<file path="src/rtl/time_entry_loader_pkg.sv">
// ----------------------------------------------------------------------------
// time_entry_loader_pkg
// Shared definitions for the microwave time-entry front end.
//   - state_t            : FSM state codes (ENTRY/LOAD/RUN/PAUSE)
//   - KEY_DIGIT_MAX      : largest keypad code treated as a digit
//   - SEC_TENS_MAX_DEFAULT / DIGITS_DEFAULT : default parameter values
//   - is_digit()         : keypad code classifier
// ----------------------------------------------------------------------------
package time_entry_loader_pkg;

    typedef enum logic [1:0] {
        ST_ENTRY = 2'd0,
        ST_LOAD  = 2'd1,
        ST_RUN   = 2'd2,
        ST_PAUSE = 2'd3
    } state_t;

    localparam logic [3:0] KEY_DIGIT_MAX        = 4'd9;
    localparam int         SEC_TENS_MAX_DEFAULT = 5;
    localparam int         DIGITS_DEFAULT       = 3;

    function automatic logic is_digit(input logic [3:0] k);
        return (k <= KEY_DIGIT_MAX);
    endfunction

endpackage

</file>
<file path="src/rtl/time_entry_loader_bcd_entry_reg.sv">
// ----------------------------------------------------------------------------
// bcd_entry_reg
// DIGITS-wide BCD entry register, right-shift-in (new digit enters the least
// significant position, the most significant digit falls off the top).
// Ports:
//   clock, clrn       : clock (rising edge), async active-low reset
//   shift_en          : shift shift_digit in this cycle
//   shift_digit [3:0] : BCD digit to shift in
//   clear             : synchronous clear (wins over shift_en)
//   digits            : {min_ones, sec_tens, sec_ones} for DIGITS=3
//   all_zero          : every digit is zero
//   sec_tens_ok       : seconds-tens digit <= SEC_TENS_MAX
// ----------------------------------------------------------------------------
module bcd_entry_reg
    import time_entry_loader_pkg::*;
#(
    parameter int DIGITS       = DIGITS_DEFAULT,
    parameter int SEC_TENS_MAX = SEC_TENS_MAX_DEFAULT
) (
    input  logic                  clock,
    input  logic                  clrn,
    input  logic                  shift_en,
    input  logic [3:0]            shift_digit,
    input  logic                  clear,
    output logic [4*DIGITS-1:0]   digits,
    output logic                  all_zero,
    output logic                  sec_tens_ok
);

    localparam logic [3:0] TENS_MAX = 4'(SEC_TENS_MAX);

    always_ff @(posedge clock or negedge clrn) begin
        if (!clrn) begin
            digits <= '0;
        end else if (clear) begin
            digits <= '0;
        end else if (shift_en) begin
            digits <= {digits[4*DIGITS-5:0], shift_digit};
        end
    end

    assign all_zero    = (digits == '0);
    // Digit 1 is always seconds-tens regardless of how many minute digits sit above it.
    assign sec_tens_ok = (digits[7:4] <= TENS_MAX);

endmodule

</file>
<file path="src/rtl/time_entry_loader.sv">
// ----------------------------------------------------------------------------
// time_entry_loader
// Front-end writer for the microwave timer down-counter chain. Collects keypad
// digits into an M:SS BCD entry register, parallel-loads the counter chain on
// start, gates its count enable, watches the chain zero flag for end of cook,
// and handles pause/resume/clear.
// Ports:
//   clock, clrn   : clock (rising edge), async active-low reset
//   keyvalid, key : one-cycle key strobe and keypad code (0-9 digits, others ignored)
//   startn, stopn : active-low one-cycle start/resume and stop/clear requests
//   zero          : counter chain all-zero flag
//   door_open     : door switch, present only with DOOR_INTERLOCK_EN defined
//   loadn, data   : active-low parallel load and BCD load value to the chain
//   enable        : counter chain count enable
//   done          : cook-complete flag
//   err           : one-cycle pulse when a start is rejected
//   state         : FSM state (0 ENTRY, 1 LOAD, 2 RUN, 3 PAUSE)
// Build option: DOOR_INTERLOCK_EN adds the door_open interlock.
// Control semantics: key/start/stop are single-cycle strobes with no
// back-pressure; a strobe is acted on only in the cycle it is asserted and
// only if the current state accepts it, otherwise it is dropped.
// All outputs are registered.
// ----------------------------------------------------------------------------
module time_entry_loader
    import time_entry_loader_pkg::*;
#(
    parameter int DIGITS       = DIGITS_DEFAULT,
    parameter int SEC_TENS_MAX = SEC_TENS_MAX_DEFAULT
) (
    input  logic                clock,
    input  logic                clrn,
    input  logic                keyvalid,
    input  logic [3:0]          key,
    input  logic                startn,
    input  logic                stopn,
    input  logic                zero,
`ifdef DOOR_INTERLOCK_EN
    input  logic                door_open,
`endif
    output logic                loadn,
    output logic [4*DIGITS-1:0] data,
    output logic                enable,
    output logic                done,
    output logic                err,
    output logic [1:0]          state
);

    localparam int W = 4*DIGITS;

    state_t         state_q, state_d;
    logic [W-1:0]   digits;
    logic           all_zero, tens_ok;
    logic           door_block;

    // Decoded actions from the next-state logic.
    logic shift_en, clear_digits, clear_data, capture, reject, set_done, clear_done;

    logic           loadn_d, enable_d, done_d, err_d;
    logic [W-1:0]   data_d;

    logic start, stop, key_ok;
    assign start  = !startn;
    assign stop   = !stopn;
    assign key_ok = keyvalid && is_digit(key);

`ifdef DOOR_INTERLOCK_EN
    assign door_block = door_open;
`else
    assign door_block = 1'b0;
`endif

    bcd_entry_reg #(
        .DIGITS       (DIGITS),
        .SEC_TENS_MAX (SEC_TENS_MAX)
    ) u_entry (
        .clock       (clock),
        .clrn        (clrn),
        .shift_en    (shift_en),
        .shift_digit (key),
        .clear       (clear_digits),
        .digits      (digits),
        .all_zero    (all_zero),
        .sec_tens_ok (tens_ok)
    );

    // State and output registers.
    always_ff @(posedge clock or negedge clrn) begin
        if (!clrn) begin
            state_q <= ST_ENTRY;
            loadn   <= 1'b1;
            data    <= '0;
            enable  <= 1'b0;
            done    <= 1'b0;
            err     <= 1'b0;
        end else begin
            state_q <= state_d;
            loadn   <= loadn_d;
            data    <= data_d;
            enable  <= enable_d;
            done    <= done_d;
            err     <= err_d;
        end
    end

    // Next-state and action decode. Priorities: stop beats start beats key;
    // in RUN, zero beats stop.
    always_comb begin
        state_d      = state_q;
        shift_en     = 1'b0;
        clear_digits = 1'b0;
        clear_data   = 1'b0;
        capture      = 1'b0;
        reject       = 1'b0;
        set_done     = 1'b0;
        clear_done   = 1'b0;
        case (state_q)
            ST_ENTRY: begin
                if (stop) begin
                    clear_digits = 1'b1;
                    clear_data   = 1'b1;
                    clear_done   = 1'b1;
                end else if (start) begin
                    clear_done = 1'b1;
                    if (!all_zero && tens_ok && !door_block) begin
                        state_d = ST_LOAD;
                        capture = 1'b1;
                    end else begin
                        reject = 1'b1;
                    end
                end else if (key_ok) begin
                    shift_en   = 1'b1;
                    clear_done = 1'b1;
                end
            end
            ST_LOAD: begin
                state_d = ST_RUN;
            end
            ST_RUN: begin
                if (zero) begin
                    state_d      = ST_ENTRY;
                    clear_digits = 1'b1;
                    set_done     = 1'b1;
                end else if (stop || door_block) begin
                    state_d = ST_PAUSE;
                end
            end
            ST_PAUSE: begin
                if (stop) begin
                    state_d      = ST_ENTRY;
                    clear_digits = 1'b1;
                    clear_data   = 1'b1;
                end else if (start) begin
                    if (door_block) reject  = 1'b1;
                    else            state_d = ST_RUN;
                end
            end
            default: state_d = ST_ENTRY;
        endcase
    end

    // Registered outputs follow the state being entered, so loadn is low for
    // exactly the LOAD cycle and enable is high exactly while in RUN.
    always_comb begin
        loadn_d  = (state_d != ST_LOAD);
        enable_d = (state_d == ST_RUN);
        err_d    = reject;
        done_d   = done;
        if (set_done)        done_d = 1'b1;
        else if (clear_done) done_d = 1'b0;
        data_d   = data;
        if (capture)         data_d = digits;
        else if (clear_data) data_d = '0;
    end

    assign state = state_q;

endmodule
</file>
<file path="config.mk">
export PLATFORM = asap7
export DESIGN_NAME = time_entry_loader
export DESIGN_NICKNAME = d
export VERILOG_FILES = /design/src/rtl/time_entry_loader_pkg.sv /design/src/rtl/time_entry_loader_bcd_entry_reg.sv /design/src/rtl/time_entry_loader.sv
export SDC_FILE = /design/constraint.sdc
export NUM_CORES = 1
export LEC_CHECK = 0
export ABC_AREA = 1
export BUFFER_PORTS_ARGS = -buffer_cell BUFx2_ASAP7_75t_R
export CAP_MARGIN = 20
export CORE_UTILIZATION = 56
export CORNER = WC
export DETAILED_ROUTE_END_ITERATION = 7
export HOLD_SLACK_MARGIN = 6.0
export PLACE_DENSITY = 0.89
export SLEW_MARGIN = 20
export SYNTH_ARGS = -nofsm -noshare
export SYNTH_HDL_FRONTEND = slang
export SYNTH_SLANG_ARGS = --single-unit
</file>
<file path="constraint.sdc">
# times in ps, capacitances in fF
create_clock -name clock -period 370 [get_ports clock]
set_input_delay 18.5 -clock clock [delete_from_list [all_inputs] [get_ports clock]]
set_output_delay 18.5 -clock clock [all_outputs]
set_load 3 [all_outputs]
</file>
Yosys cells after proc, flatten, opt, wreduce, memory -nomap -nowiden
Cells that the tools add are included.
{"block": "totals", "regBits": 30, "inputBits": 10, "out_inout_bits": 18}
{"block": "op_classes", "magnitude_cmp": 2, "n_eq_ne": 5, "muxes": 34, "n_reduce_logical": 9}
{"cell": "two-way mux 12 bit", "n": 4}
{"cell": "two-way mux 1 bit", "n": 21}
{"cell": "two-way mux 2 bit", "n": 7}
{"cell": "zero test 12 bit", "n": 1}
{"cell": "case mux 2 bit (4 select lines)", "n": 1}
{"cell": "== test 2 bit, second input constant", "n": 3}
{"cell": "nonzero test 2 bit", "n": 3}
{"cell": "less-or-equal comparator 4 x 3 -> 1 bit, second input constant", "n": 1}
{"cell": "less-or-equal comparator 4 bit, second input constant", "n": 1}
{"cell": "== test 2 x 1 -> 1 bit, second input constant", "n": 1}
{"cell": "logical AND 1 bit", "n": 2}
{"cell": "zero test 2 bit", "n": 1}
{"cell": "inequality test 2 x 1 -> 1 bit, second input constant", "n": 1}
{"cell": "case mux 1 bit (2 select lines)", "n": 1}
{"cell": "OR reduction 2 bit", "n": 1}
{"cell": "zero test 1 bit", "n": 1}

Logic depth before layout (Yosys ltp)
{"block": "depth", "word_depth": 8, "ltp_mapped": 7, "mapped_depth_nobuf": 7}

Cells and area by module
Synthesis repeated with hierarchy kept, for this count alone.
{"block": "unflattened", "hier_cells": 169, "area_unflattened_um2": 24.801}
{"module": "time_entry_loader", "n_inst": 1, "cells_per_inst": 99, "area_each_um2": 14.653}
{"module": "bcd_entry_reg", "n_inst": 1, "cells_per_inst": 70, "area_each_um2": 10.148}

Worst setup path before layout
Ideal clock, no wire load.
{"block": "synth_timing", "kind": "flip-flop to flip-flop", "startpoint": "register u_entry.digits[5]", "endpoint": "register data[10]", "setup_time_ps": 38.5, "arrival_time_ps": 307.3, "setup_slack_ps": 24.2, "path_stages_with_launch": 8, "cell_sequence": "DFFASRHQNx1 -> NAND2x2 -> NOR2x2 -> AND2x4 -> AOI21x1 -> BUFx6f -> NAND3x1 -> OAI21x1"}
{"block": "synth_via", "elab_chain_cells": 8}
{"element": "start, declared", "line_no": "time_entry_loader_bcd_entry_reg.sv:25", "text": "output logic [4*DIGITS-1:0] digits,"}
{"element": "start signal, assigned", "line_no": "time_entry_loader_bcd_entry_reg.sv:38", "text": "digits <= {digits[4*DIGITS-5:0], shift_digit};"}
{"element": "parallel branches: the longest is 2 deep, another holds less-or-equal comparator 4 x 3 -> 1 bit"}
{"element": "logical AND 1 bit (*)", "line_no": "time_entry_loader.sv:124", "text": "if (!all_zero && tens_ok && !door_block) begin"}
{"element": "two-way mux 1 bit (*)", "line_no": "time_entry_loader.sv:124"}
{"element": "two-way mux 1 bit (*)", "line_no": "time_entry_loader.sv:122", "text": "end else if (start) begin"}
{"element": "two-way mux 1 bit (*)", "line_no": "time_entry_loader.sv:118", "text": "if (stop) begin"}
{"element": "two-way mux 1 bit (*)", "line_no": "time_entry_loader.sv:116", "text": "case (state_q)"}
{"element": "two-way mux 12 bit / nonzero test 2 bit (equally long branches)"}
{"element": "end signal, assigned", "line_no": "time_entry_loader.sv:98", "text": "data <= data_d;"}
{"element": "end, declared", "line_no": "time_entry_loader.sv:41", "text": "output logic [4*DIGITS-1:0] data,"}
Mark *: on every way between the ends.
A chain may end at the register's enable or synchronous reset.

Final worst setup path
{"block": "layout_timing", "startpoint": "register state_q[0], in the netlist state[0]", "endpoint": "register u_entry.digits[9]"}
{"block": "layout_via", "elab_chain_cells": 4}
{"element": "start, declared", "line_no": "time_entry_loader.sv:50", "text": "state_t state_q, state_d;"}
{"element": "start signal, assigned", "line_no": "time_entry_loader.sv:96", "text": "state_q <= state_d;"}
{"element": "== test 2 bit / zero test 2 bit (equally long branches)", "line_no": "time_entry_loader.sv:116"}
{"element": "OR reduction 2 bit (no line)"}
{"element": "case mux 1 bit (2 select lines)", "line_no": "time_entry_loader.sv:116"}
{"element": "two-way mux 12 bit / nonzero test 2 bit (equally long branches)"}
Several ways; a longest one is shown, not always the timed one.

==> summary.md <==
| Metric | Value |
|---|---|
| Leak | 335 nW |
| Final hold vios | 0 |
| Core area | 39.2 um2 |
| Drc violations | 0 |
| Routed WL per cell | 1.36 um |
| Multi-input logic area | 9.45 um2 |
| Register area share after synthesis | 48.2% |
| Gr ovfl total | 0 |
| CP Class | flip-flop to flip-flop |
| Setup TNS | 0 ps |
| Layout cell share with drive strength beyond 1 | 42.5% |
| I/O pin count | 28 |
| Mapped cell area | 22.8 um2 |
| Power Dens Cells | 7050 mW/mm2 |
| M2 WL | 122 um |
| CP Capture Type | flip-flop |
| Final WL | 379 um |
| Clock Latency Late Sink | 73 ps |
| H-tree levels | 2 |
| TritonCTS clock tree | done |
| Overall global routing resource usage | 7.04% |
| Detail Route Antenna Nets | 0 |
| Die Ht | 8.38 um |
| Routability cong. | 0.513 |
| Floorplan row count | 23 |
| Max_slew headroom | 41.2% |
| Worst Max-Slew Pin Slew | 188 ps |
| Layout net count | 243 |
| Num Clock Sinks | 29 |
| Yosys cell types | 25 |
| Pins Over Slew Limit | 0 |
| Status | complete, no violations |
| FF+latch count, synth | 29 |
| Layout Skew | 6.97 ps |
| Share of the synthesized area in the top cell type | 48.2% |
| Max Freq | 2770 MHz |
| Vias/cell | 5.43 |
| Highest Signal Layer | M5 |
| Hold Path Class | input pin to flip-flop |
| Post-synth top area cell | DFFASRHQNx1 |
| DP HPWL | 281 um |
| CTS max path bufs | 2 |
| Final setup viols | 0 |
| Synth-to-layout area growth | 27.3% |
| Max Cap Violations | 0 |
| Initial Util | 58.1% |
| Tcrit/Tclk final | 97.6% |
| PortBufs | 26 |
| Overall die width | 8.38 um |
| Arr. time, crit path | 404 ps |
| First-pass GRT wire length | 610 um |
| Number of DRC markers in iteration 0 | 18 |
| Num CTS Buffers | 5 |
| Syn. warnings | 1 |
| CP required | 413 ps |
| Synth Instances | 158 |
| Crit path launch type | flip-flop |
| WL M4 | 43 um |
| Vias | 1515 |
| Root buffer cell | BUFx2 |
| Wire length on M3 | 200 um |
| Critical Path Fanout Max | 6 |
| Clock-pin slew on the worst setup and hold paths | 42 ps |
| Antenna cells | 0 |
| Syn_area_per_cell | 0.144 um2 |
| Filler Cell Count | 190 |
| Largest net degree at the start of global routing | 29 |
| Synth area leaders | DFFASRHQNx1 (48%), NAND3x1 (7.7%), OAI21x1 (7.2%) |
| Worst hold margin | 11.3 ps |
| Register area | 11.0 um2 |
| Drt pass-1 iters | 2 |
| Vias in the first global route | 1392 |
| VDD IR max | 2.97 mV |
| Fin crit period | 361 ps |
| Die area | 70.2 um2 |
synthesized netlist by cell type (all sizes together):
master and number:
AND3 2, OR3 2, NAND3 11, TIELO 1, BUF 7, AO21 17
NOR2 4, DFFASRHQN 29, AOI21 1, AND2 16, TIEHI 1, AND4 2
OAI21 14, OA21 1, INV 39, NAND2 11
timing repair:
action	in CTS	in global routing
endpoints found under the hold margin	34	0
setup endpoints to repair	12	23
setup buffers	0	4
pin swaps	0	3
hold buffers	10	0
cloned	0	1
gates resized for setup	3	3
power by group:
part | internal, mW | total, mW | switching, mW
Combinational | 0.0361 | 0.0992 | 0.0627
Sequential | 0.0564 | 0.0626 | 0.00608
Clock | 0.0199 | 0.0427 | 0.0228
Total | 0.112 | 0.204 | 0.0916
cell families (layout without fill, tap and decap cells):
group	after synthesis	after routing	synth area share [%]
other cells	2	30	0.384
flops	29	29	48.2
simple gates	48	49	24.9
buf+inv	46	92	11.1
compound gates	33	33	15.4
final cells by class:
type / instances / share of cell area (%)
multi-input combinational: 82 / 32.6
timing repair buffer: 46 / 12.1
sequential: 29 / 37.9
tap: 46 / 4.63
tie: 30 / 4.52
clock buffer: 7 / 2.11
inverter: 39 / 6.18
cells in the final DEF (no fill, tap or decap), types with 6 or more instances in the layout:
cell type / instances
DFFASRHQNx1: 29
OAI21x1: 14
NAND2x2: 8
BUFx2: 46
AND2x2: 15
AO21x2: 11
TIEHIx1: 29
NAND3x1: 11
AO21x1: 6
INVx1: 35
flip-flops by register name, summed over array words and instances (netlist names):
name	cells
u_entry.digits	12
data	11
state	2
done	1
enable	1
err	1
loadn	1
critical path, cell delays in order (launching register included):
cell         delay (ps)
DFFASRHQNx1         125
NAND2x1              46
AO21x1               55
NAND2x2              31
NOR2x2               32
AO21x2               40
path summary, 6_finish.rpt:
| check | from | to | slack (ps) | cells after the start |
|---|---|---|---|---|
| worst min-delay path | keyvalid | done | 11 | 4 |
| max in group asynchronous | clrn | u_entry.digits[6] | 250 | 5 |
| worst max-delay path | state[0] | u_entry.digits[9] | 9 | 5 |
| worst min register to register | data[1] | data[1] | 81 | 1 |
| min in group asynchronous | clrn | loadn | 14 | 5 |
| worst max register to register | state[0] | u_entry.digits[9] | 9 | 5 |
metrics by stage:
| stage | util, % | instance area [um2] | total power, mW | std cells | setup WS (ps) |
|---|---|---|---|---|---|
| finish | 73.9 | 29.0 | 0.204 | 279 | 8.94 |
| global route | 73.9 | 29.0 | 0.212 | 279 | -0.182 |
| CTS | 72.4 | 28.4 | 0.197 | 274 | 1.10 |
| detailed placement | 68.8 | 27.0 | 0.153 | 257 | -9.46 |
| global placement | 68.8 | 27.0 | 0.151 | 257 | -0.694 |
| floorplan | - | 24.0 | 0.142 | 186 | 24.2 |
layer usage:
layer,track usage [%],up-vias
M1,-,597
M2,14.2,819
M3,14.9,86
M4,3.12,13
M5,2.21,0
M6,0,0
M7,0,-
Power figures use the tool's default switching activity.
